`src/rtl/and_xor_arbiter_if.sv`:
```
// Request/result channel bundle for and_xor_arbiter.
// The master side holds the two requesters and the result consumer. The slave side is the arbiter.
interface and_xor_arbiter_if #(
  parameter int WIDTH = 8
);
  logic             i_req0_valid;
  logic [WIDTH-1:0] i_req0_op1;
  logic [WIDTH-1:0] i_req0_op2;
  logic             i_req0_funcSelect;
  logic             o_req0_ready;

  logic             i_req1_valid;
  logic [WIDTH-1:0] i_req1_op1;
  logic [WIDTH-1:0] i_req1_op2;
  logic             i_req1_funcSelect;
  logic             o_req1_ready;

  logic             o_res_valid;
  logic [WIDTH-1:0] o_res_data;
  logic             o_res_id;
  logic             i_res_ready;

  modport master (
    output i_req0_valid, i_req0_op1, i_req0_op2, i_req0_funcSelect,
    input  o_req0_ready,
    output i_req1_valid, i_req1_op1, i_req1_op2, i_req1_funcSelect,
    input  o_req1_ready,
    input  o_res_valid, o_res_data, o_res_id,
    output i_res_ready
  );

  modport slave (
    input  i_req0_valid, i_req0_op1, i_req0_op2, i_req0_funcSelect,
    output o_req0_ready,
    input  i_req1_valid, i_req1_op1, i_req1_op2, i_req1_funcSelect,
    output o_req1_ready,
    output o_res_valid, o_res_data, o_res_id,
    input  i_res_ready
  );
endinterface

```
`src/rtl/and_xor_arbiter.sv`:
```
// Round-robin arbiter that sequences two requesters onto one shared WIDTH-bit AND/XOR unit.
// It accepts one operation, executes it, and holds a tagged result until the consumer takes it.
module and_xor_arbiter #(
  parameter int WIDTH = 8,
  parameter int CNT_W = 16
) (
  input  logic                 i_clk,
  input  logic                 i_rst_n,
  and_xor_arbiter_if.slave     bus,
  output logic                 o_busy,
  output logic [CNT_W-1:0]     o_opCount
);

  typedef enum logic [1:0] {
    ST_IDLE = 2'b00,
    ST_EXEC = 2'b01,
    ST_RESP = 2'b10
  } state_t;

  state_t           r_state;
  logic             r_ptr;
  logic [WIDTH-1:0] r_op1;
  logic [WIDTH-1:0] r_op2;
  logic             r_func;
  logic             r_id;
  logic             r_res_valid;
  logic [WIDTH-1:0] r_res_data;
  logic             r_res_id;
  logic [CNT_W-1:0] r_op_count;

  logic             w_req0_ready;
  logic             w_req1_ready;
  logic             w_deliver;

  // Function-select encoding matches the single-bit cell: 0 = AND, 1 = XOR.
  function automatic logic [WIDTH-1:0] f_logic_op(
    input logic [WIDTH-1:0] a,
    input logic [WIDTH-1:0] b,
    input logic             sel
  );
    return sel ? (a ^ b) : (a & b);
  endfunction

  // The pointer breaks ties. A lone requester wins whatever the pointer says.
  always_comb begin
    // NOTE: every output of a combinational block gets a default first, so no latch is inferred.
    w_req0_ready = 1'b0;
    w_req1_ready = 1'b0;
    if (r_state == ST_IDLE) begin
      w_req0_ready = bus.i_req0_valid & (~r_ptr | ~bus.i_req1_valid);
      w_req1_ready = bus.i_req1_valid & ( r_ptr | ~bus.i_req0_valid);
    end
  end

  assign w_deliver = r_res_valid & bus.i_res_ready;

  always_ff @(posedge i_clk or negedge i_rst_n) begin
    if (!i_rst_n) begin
      // NOTE: sequential state uses non-blocking assignments, so every register samples pre-edge values.
      r_state     <= ST_IDLE;
      r_ptr       <= 1'b0;
      r_op1       <= '0;
      r_op2       <= '0;
      r_func      <= 1'b0;
      r_id        <= 1'b0;
      r_res_valid <= 1'b0;
      r_res_data  <= '0;
      r_res_id    <= 1'b0;
      r_op_count  <= '0;
    end else begin
      case (r_state)
        ST_IDLE: begin
          if (w_req0_ready) begin
            r_op1   <= bus.i_req0_op1;
            r_op2   <= bus.i_req0_op2;
            r_func  <= bus.i_req0_funcSelect;
            r_id    <= 1'b0;
            r_state <= ST_EXEC;
          end else if (w_req1_ready) begin
            r_op1   <= bus.i_req1_op1;
            r_op2   <= bus.i_req1_op2;
            r_func  <= bus.i_req1_funcSelect;
            r_id    <= 1'b1;
            r_state <= ST_EXEC;
          end
        end

        ST_EXEC: begin
          r_res_data  <= f_logic_op(r_op1, r_op2, r_func);
          r_res_id    <= r_id;
          r_res_valid <= 1'b1;
          r_state     <= ST_RESP;
        end

        ST_RESP: begin
          // The result stays frozen until the consumer takes it. Then the other requester gets priority.
          if (w_deliver) begin
            r_res_valid <= 1'b0;
            r_ptr       <= ~r_res_id;
            r_op_count  <= r_op_count + CNT_W'(1);
            r_state     <= ST_IDLE;
          end
        end

        default: r_state <= ST_IDLE;
      endcase
    end
  end

  assign bus.o_req0_ready = w_req0_ready;
  assign bus.o_req1_ready = w_req1_ready;
  assign bus.o_res_valid  = r_res_valid;
  assign bus.o_res_data   = r_res_data;
  assign bus.o_res_id     = r_res_id;
  assign o_busy           = (r_state != ST_IDLE);
  assign o_opCount        = r_op_count;

endmodule
```
`src/flat_wrapper.sv`:
```
// flat-port wrapper written by rule: the top's interface ports become plain ports
module and_xor_arbiter_flat 
#(
  parameter int WIDTH = 8,
  parameter int CNT_W = 16
)
  (i_clk, i_rst_n, o_busy, o_opCount, bus_i_req0_valid, bus_i_req0_op1, bus_i_req0_op2, bus_i_req0_funcSelect, bus_o_req0_ready, bus_i_req1_valid, bus_i_req1_op1, bus_i_req1_op2, bus_i_req1_funcSelect, bus_o_req1_ready, bus_o_res_valid, bus_o_res_data, bus_o_res_id, bus_i_res_ready);
  and_xor_arbiter_if #(.WIDTH(WIDTH)) bus_i ();
  input  logic i_clk;
  input  logic i_rst_n;
  output logic o_busy;
  output logic [CNT_W-1:0] o_opCount;
  input wire logic [$bits(bus_i.i_req0_valid)-1:0] bus_i_req0_valid;
  input wire logic [$bits(bus_i.i_req0_op1)-1:0] bus_i_req0_op1;
  input wire logic [$bits(bus_i.i_req0_op2)-1:0] bus_i_req0_op2;
  input wire logic [$bits(bus_i.i_req0_funcSelect)-1:0] bus_i_req0_funcSelect;
  output wire logic [$bits(bus_i.o_req0_ready)-1:0] bus_o_req0_ready;
  input wire logic [$bits(bus_i.i_req1_valid)-1:0] bus_i_req1_valid;
  input wire logic [$bits(bus_i.i_req1_op1)-1:0] bus_i_req1_op1;
  input wire logic [$bits(bus_i.i_req1_op2)-1:0] bus_i_req1_op2;
  input wire logic [$bits(bus_i.i_req1_funcSelect)-1:0] bus_i_req1_funcSelect;
  output wire logic [$bits(bus_i.o_req1_ready)-1:0] bus_o_req1_ready;
  output wire logic [$bits(bus_i.o_res_valid)-1:0] bus_o_res_valid;
  output wire logic [$bits(bus_i.o_res_data)-1:0] bus_o_res_data;
  output wire logic [$bits(bus_i.o_res_id)-1:0] bus_o_res_id;
  input wire logic [$bits(bus_i.i_res_ready)-1:0] bus_i_res_ready;
  assign bus_i.i_req0_valid = bus_i_req0_valid;
  assign bus_i.i_req0_op1 = bus_i_req0_op1;
  assign bus_i.i_req0_op2 = bus_i_req0_op2;
  assign bus_i.i_req0_funcSelect = bus_i_req0_funcSelect;
  assign bus_o_req0_ready = bus_i.o_req0_ready;
  assign bus_i.i_req1_valid = bus_i_req1_valid;
  assign bus_i.i_req1_op1 = bus_i_req1_op1;
  assign bus_i.i_req1_op2 = bus_i_req1_op2;
  assign bus_i.i_req1_funcSelect = bus_i_req1_funcSelect;
  assign bus_o_req1_ready = bus_i.o_req1_ready;
  assign bus_o_res_valid = bus_i.o_res_valid;
  assign bus_o_res_data = bus_i.o_res_data;
  assign bus_o_res_id = bus_i.o_res_id;
  assign bus_i.i_res_ready = bus_i_res_ready;
  and_xor_arbiter #(.WIDTH(WIDTH), .CNT_W(CNT_W)) u_core (.i_clk(i_clk), .i_rst_n(i_rst_n), .bus(bus_i), .o_busy(o_busy), .o_opCount(o_opCount));
endmodule
```
`config.mk`:
```
export PLATFORM = ihp-sg13g2
export DESIGN_NAME = and_xor_arbiter_flat
export DESIGN_NICKNAME = d
export VERILOG_FILES = /design/src/rtl/and_xor_arbiter_if.sv /design/src/rtl/and_xor_arbiter.sv /design/src/flat_wrapper.sv
export SDC_FILE = /design/constraint.sdc
export NUM_CORES = 1
export LEC_CHECK = 0
export ABC_AREA = 1
export BUFFER_PORTS_ARGS = -buffer_cell sg13g2_buf_2
export CORE_MARGIN = 35
export CORE_UTILIZATION = 38
export DETAILED_ROUTE_END_ITERATION = 12
export SLEW_MARGIN = 15
export SYNTH_ARGS = -nofsm -noshare
export SYNTH_HDL_FRONTEND = slang
export SYNTH_SLANG_ARGS = --single-unit
export TNS_END_PERCENT = 20
```
`constraint.sdc`:
```
create_clock -name i_clk -period 1.3 [get_ports i_clk]
set_input_delay 0.26 -clock i_clk [delete_from_list [all_inputs] [get_ports i_clk]]
set_output_delay 0.26 -clock i_clk [all_outputs]
set_load 0.1 [all_outputs]
```
==> impl_metrics.csv, run 1 <==
group,metric,value,unit
critical_path,cp.arrival,1400,ps
drt,drc,0,
cts,postCtsSetupBuffers,0,
sta,final_hold_viol_count,0,
power_and_ir_drop,finalPower,2574,uW
global_route,antenna_found_initial,0,
sta,setup_viol,0,
final_layout,nNetsFinal,404,
power_and_ir_drop,p_seq_frac,0.724,
drt,ant_nets,0,
cts,clk_path_buf_depth,2,
sta,clock_skew,7.466,ps
global_route,busiest_layer,"Metal2",
critical_path,r2r_slack,20,ps
power_and_ir_drop,power_leakage,0.3378,uW
cts,ctsHtreeMaxLevel,3,
global_route,grt_pass1_wl,14.00,mm
sta,finalWorstPathRequiredPeriod,1283,ps
global_route,globalRouteOverflowTotal,0,
global_route,track_usage,0.04122,
global_route,grt_start_max_net_pins,9,
place,gp_congestion,0.5475,
critical_path,cp-start-kind,"register",
drt,avgRoutedWirePerCell,24.99,um
synth,ys_ff_latch,47,
synth,yosysWarnings,1,
floorplan,coreArea,10190,sq um
power_and_ir_drop,switchingPower,349.3,uW
synth,yosysTopAreaCellShare,0.5583,
critical_path,critPathKind,"reg2reg",
global_route,metal2_usage,0.1022,
cts,cts_made_buffers,9,
floorplan,ios,68,
critical_path,critPathMaxFanout,5,
power_and_ir_drop,p_sw_frac,0.1357,
synth,syn_area,4124,sq um
power_and_ir_drop,p_clk_frac,0.243,
floorplan,die_w,174.2,um
global_route,grt_pass1_vias,2036,
synth,yosysUniqueCellTypes,20,
cts,insertion_delay,230,ps
power_and_ir_drop,ir_drop,4.241,mV
cts,clkSlewWorstSetupHoldPaths,50,ps
place,place_hpwl,7.722,mm
job,max_cap_violations,0,
power_and_ir_drop,comb_power_share,0.033,
sta,worstMarginPinSlew,263.3,ps
power_and_ir_drop,power.internal,2224,uW
drt,via_per_inst,5.241,
synth,syn_area_per_cell,15.92,sq um
drt,vias,1939,
place,portBuffers,67,
critical_path,reg2reg_depth,9,
sta,fanout_violations,0,
power_and_ir_drop,power_per_cell_area,488.2,nW/um^2
drt,drt_iter0_drc,68,
cts,cts.sinks,47,
worst_hold_path,hold_depth,4,
global_route,grt_use_metal3,0.06637,
floorplan,die_height,174.2,um
final_layout,num_antenna_cells,0,
sta,fmax,779.3,MHz
sta,rsz0062_at_grt,"true",
outcome,outcome,"finished clean",
critical_path,required,1420,ps
worst_hold_path,hold_path.class,"in2reg",
sta,fin_crit_sh,0.9871,
final_layout,syn_to_final_growth,27.85,%
sta,slew_headroom,0.8950,
cts,cts_hold_buf,0,
floorplan,nWellTaps,0,
drt,dr.pass1.iters,4,
synth,syn_nets,298,
synth,synth_cells,259,
global_route,globalRoutemetal4Util,0,
synth,synth_top_area_cell,"dfrbpq_1",
critical_path,cp-end-kind,"register",
synth,synthTopCellsByArea,"dfrbpq_1 56%, nand3_1 7.7%, nand2b_1 7.5%",
sta,drv_slew,0,
final_layout,drive_gt1_frac,0.2757,
floorplan,dieArea,30340,sq um
drt,wirelength,9.245,mm
cts,root_buffer,"buf_4",
sta,whs,276.3,ps
floorplan,rows,26,
cts,cts_tree,"done",
synth,ys_seq_area_frac,0.5583,
floorplan,initial_core_util,0.4047,
critical path: stages, from the launching register on:
cell and delay, ps:
dfrbpq_2 210, nand2_2 60, nor2b_2 80, nand4_1 160, nor3_2 110, nand4_1 150, nor3_2 170, nand3_1 130
nand2_1 50, nand2_1 40
sequential cells by signal, indices dropped and copies added (netlist names):
| name | count |
|---|---|
| u_core.r_op2 | 8 |
| u_core.r_id | 1 |
| u_core.o_opCount | 16 |
| u_core.r_ptr | 1 |
| u_core.r_op1 | 8 |
| u_core.bus.o_res_id | 1 |
| u_core.r_func | 1 |
| u_core.bus.o_res_valid | 1 |
| u_core.bus.o_res_data | 8 |
| u_core.r_state | 2 |
synthesized netlist by cell type:
master / number
nor2_1: 9
o21ai_1: 33
dfrbpq_1: 47
nand2_2: 2
nand2_1: 8
nor3_1: 2
inv_1: 40
a21oi_1: 17
nand3b_1: 1
nand2b_1: 34
buf_1: 7
xor2_1: 4
nor3_2: 2
inv_4: 1
nor2_2: 1
a21o_1: 1
nand4_1: 5
nor2b_1: 5
nand3_1: 35
xnor2_1: 5
cells in the final DEF (no fill, tap or decap), types with 2 or more instances in the layout:
cell type / count
buf_2: 69
inv_1: 41
dfrbpq_1: 41
nand3_1: 35
nand2b_1: 34
o21ai_1: 33
buf_1: 32
a21oi_1: 17
buf_4: 11
nor2_1: 8
nand2_1: 7
dfrbpq_2: 6
nand4_1: 5
xnor2_1: 5
nor3_2: 4
nor2b_1: 4
xor2_1: 4
buf_8: 4
nand2_2: 3
nor2_2: 2
power by group through the flow:
stage	Clock (uW)	Combinational, uW	Sequential, uW
floorplan	0	21.2	1890
global placement	0	83.4	1890
detailed placement	0	85.1	1890
CTS	641	85.1	1860
global route	704	90.8	1860
finish	626	84.2	1860
final cells by class:
type	count	area [sq um]
flip-flops and latches	47	2313
inverters	41	228.6
clock buffers	15	174.2
clock inverters	1	5.443
multi-input cells	164	1568
repair buffers	102	983.4
fillers	589	4917
path summary, 6_finish.rpt:
check	start	endpoint
min	bus_i_req0_op2[5]	u_core.r_op2[5]
min reg2reg	u_core.bus.o_res_id	u_core.r_ptr
max	u_core.o_opCount[0]	u_core.o_opCount[14]
max reg2reg	u_core.o_opCount[0]	u_core.o_opCount[14]
min in group asynchronous	i_rst_n	u_core.bus.o_res_valid
max in group asynchronous	i_rst_n	u_core.o_opCount[1]
cells by family (layout without fill, tap and decap cells):
group | Yosys count | in the layout | share of synthesized area
simple gates | 104 | 104 | 0.2292
buf+inv | 48 | 159 | 0.06775
flops | 47 | 47 | 0.5583
compound gates | 51 | 51 | 0.1131
xor+xnor | 9 | 9 | 0.03168
per-layer routing:
layer | share of wire | routed length (um)
Metal2 | 0.57 | 5260
Metal3 | 0.43 | 3959
Metal4 | 0.0026 | 24
Metal5 | 0 | 0
repair_timing:
item                                    in CTS  in global routing
resized for setup                            2                  4
hold endpoints to repair                     0                  0
cloned                                       0                  0
pin swaps                                    0                  1
endpoints found under the setup margin       3                  7
stage by stage:
| step | cell area [sq um] | TNS, ps | util | std cells | worst slack, ps |
|---|---|---|---|---|---|
| 6_report | 5273 | 0 | 0.5175 | 370 | 16.82 |
| 5_1_grt | 5273 | -329.2 | 0.5175 | 370 | -116.9 |
| 4_1_cts | 5253 | -7.049 | 0.5155 | 370 | -7.049 |
| 3_5_place_dp | 5064 | -363.2 | 0.4970 | 354 | -93.58 |
| 3_3_place_gp | 5064 | -126.7 | 0.4970 | 354 | -36.69 |
| 2_1_floorplan | 4137 | -2747 | - | 259 | -255.8 |
Power figures use the tool's default switching activity.
==> run 2: changes to the inputs <==
--- a/config.mk
+++ b/config.mk
@@ -5,11 +5,13 @@
 export SDC_FILE = /design/constraint.sdc
 export NUM_CORES = 1
 export LEC_CHECK = 0
-export ABC_AREA = 1
+export ABC_AREA = 0
 export BUFFER_PORTS_ARGS = -buffer_cell sg13g2_buf_2
 export CORE_MARGIN = 35
 export CORE_UTILIZATION = 38
 export DETAILED_ROUTE_END_ITERATION = 12
+export GPL_TIMING_DRIVEN = 0
+export PLACE_DENSITY_LB_ADDON = 0.08
 export SLEW_MARGIN = 15
 export SYNTH_ARGS = -nofsm -noshare
 export SYNTH_HDL_FRONTEND = slang
==> impl_metrics.csv, run 2 <==
group,metric,value,unit
cts,ctsHtreeMaxLevel,3,
place,place_hpwl,7.821,mm
final_layout,final_common_cell,"buf_2",
critical_path,critPathKind,"reg2out",
floorplan,ios,68,
cts,cts_hold_buf,0,
floorplan,initial_core_util,0.4027,
drt,via_per_inst,5.458,
floorplan,dieArea,30160,sq um
global_route,grt_start_max_net_pins,9,
final_layout,nNetsFinal,381,
drt,wirelength,9.597,mm
critical_path,cp_slowest_cell,"dfrbpq_2",
final_layout,largest_reg_flops,16,
synth,syn_nets,279,
cts,clkSlewWorstSetupHoldPaths,50,ps
synth,ys_top_cells_by_count,"47 x dfrbpq_1, 42 x nand2_1, 29 x a21oi_1",
power_and_ir_drop,power_per_cell_area,502.3,nW/um^2
synth,yosysUniqueCellTypes,22,
sta,fmax,791.6,MHz
power_and_ir_drop,ir_drop,4.719,mV
floorplan,rows,26,
final_layout,num_antenna_cells,0,
global_route,globalRouteOverflowTotal,0,
cts,clk_path_buf_depth,2,
floorplan,coreArea,10140,sq um
cts,cts.sinks,47,
synth,synth_cells,240,
drt,ant_nets,0,
cts,insertion_delay,230,ps
synth,ys.flop_type,"dfrbpq_1",
final_layout,syn_to_final_growth,28.65,%
final_layout,final_cell_mix,"74 x buf_2, 42 x nand2_1, 40 x dfrbpq_1, 29 x a21oi_1, 27 x buf_1",
sta,final_hold_viol_count,0,
critical_path,crit_chain,"nor2_2 -> nand3_1 -> inv_2 -> buf_8 -> buf_4 -> buf_16",
drt,drt_iter0_drc,56,
drt,avgRoutedWirePerCell,27.66,um
cts,cts_made_buffers,9,
place,portBuffers,67,
cts,root_buffer,"buf_4",
synth,synthTopCellsByArea,"dfrbpq_1 56%, nand2_1 7.5%, a21oi_1 6.4%",
floorplan,die_w,173.7,um
sta,fanout_violations,0,
global_route,antenna_found_initial,0,
global_route,track_usage,0.04235,
outcome,outcome,"finished clean",
critical_path,cp-start-kind,"register",
final_layout,fillers,603,
sta,drv_slew,0,
drt,vias,1894,
critical_path,required,1040,ps
global_route,grt_pass1_vias,2001,
final_layout,fin_util,0.5181,
sta,finalWorstPathRequiredPeriod,1263,ps
floorplan,nWellTaps,0,
job,max_cap_violations,0,
drt,dr.pass1.iters,4,
power_and_ir_drop,power_leakage,0.3348,uW
critical_path,critPathMaxStageDelay,200,ps
sta,clock_skew,6.353,ps
synth,ys_seq_area_frac,0.5638,
critical_path,cp-end-kind,"output port",
floorplan,die_height,173.7,um
sta,whs,196.6,ps
place,gp_congestion,0.5300,
critical_path,cp_top_family,"buffers and inverters",
critical_path,critPathMaxFanout,8,
drt,drc,0,
synth,syn_area_per_cell,17.02,sq um
synth,synth_most_common_cell,"dfrbpq_1",
global_route,grt_pass1_wl,14.05,mm
critical_path,cp.arrival,1000,ps
final_layout,drive_gt1_frac,0.2968,
synth,yosysWarnings,1,
worst_hold_path,hold_path.class,"in2reg",
sta,setup_viol,0,
synth,syn_area,4084,sq um
sta,slew_headroom,0.9046,
synth,yosysTopAreaCellShare,0.5638,
sta,fin_crit_sh,0.9717,
sta,rsz0062_at_grt,"true",
synth,synth_top_area_cell,"dfrbpq_1",
cts,cts_tree,"done",
critical_path,cp_num_buf_inv,4,
synth,ys_ff_latch,47,
sta,worstMarginPinSlew,239.3,ps
## run 2: cell count changes after synthesis, sizes merged, moves of 9 or more
| cell | change |
|---|---|
| a22oi | +17 |
| nand2 | +32 |
| o21ai | -23 |
| nand2b | -30 |
| inv | -18 |
| xnor2 | +9 |
| nand3 | -28 |
| a21oi | +12 |
## run 2: cells by family (layout without fill, tap and decap cells)
group           Yosys count  in the layout  synth area share
flops                    47             47            0.5638
simple gates             77             77            0.1560
buf+inv                  36            143           0.06309
xor+xnor                 24             24           0.08531
compound gates           56             56            0.1318
## run 2: final timing paths
kind	from	endpoint	slack, ps	cells past startpoint
max reg2reg	u_core.o_opCount[1]	u_core.o_opCount[15]	80	6
max in group asynchronous	i_rst_n	u_core.bus.o_res_data[3]	560	3
min in group asynchronous	i_rst_n	u_core.r_op1[0]	430	2
min reg2reg	u_core.bus.o_res_data[7]	u_core.bus.o_res_data[7]	290	2
max	u_core.r_state[0]	bus_o_req1_ready	40	6
min	bus_i_req0_op2[3]	u_core.r_op2[3]	200	3
## run 2: layout make-up
class	instances	area, sq um	share of cell area
Buffer	13	186.9	0.03557
Multi-Input combinational cell	157	1528	0.2907
Timing Repair Buffer	91	918.1	0.1747
Clock buffer	15	174.2	0.03315
Clock inverter	1	5.443	0.001036
Inverter	23	127.0	0.02417
Sequential cell	47	2315	0.4406
## run 2: worst register-to-register path: cells and delay by family (launching register included)
kind	cells	stage delay, ps
xor gates and xnor gates	1	120
and+or+nand+nor	3	520
buffers and inverters	2	250
DFF	1	210
## run 2: what timing repair did
item	CTS	global route
pin swaps	2	3
setup buffers	2	1
gates resized for setup	17	7
setup endpoints to repair	20	21
## run 2: per-layer routing
layer	vias to the layer above	GRT usage	share of wire	wire length, um
Metal1	1045	-	-	-
Metal2	828	0.09824	0.50	4765
Metal3	21	0.07354	0.49	4656
Metal4	0	0	0.018	175
Metal5	-	0	0	0
## run 2: metrics by stage
step                setup TNS (ps)  cells  worst slack (ps)  area (sq um)  power [uW]
global route                -89.68    347            -57.91          5255        2721
floorplan                        0    240             7.137          4093        1968
global placement            -55.20    307            -31.31          4701        2023
detailed placement           -1252    328            -89.16          4854        2030
finish                           0    347             36.80          5255        2640
CTS                              0    346             2.626          5162        2664
## run 2: power breakdown
group	switching, uW	internal (uW)
Combinational	33.6	34.5
Sequential	0	1930
Clock	328	309
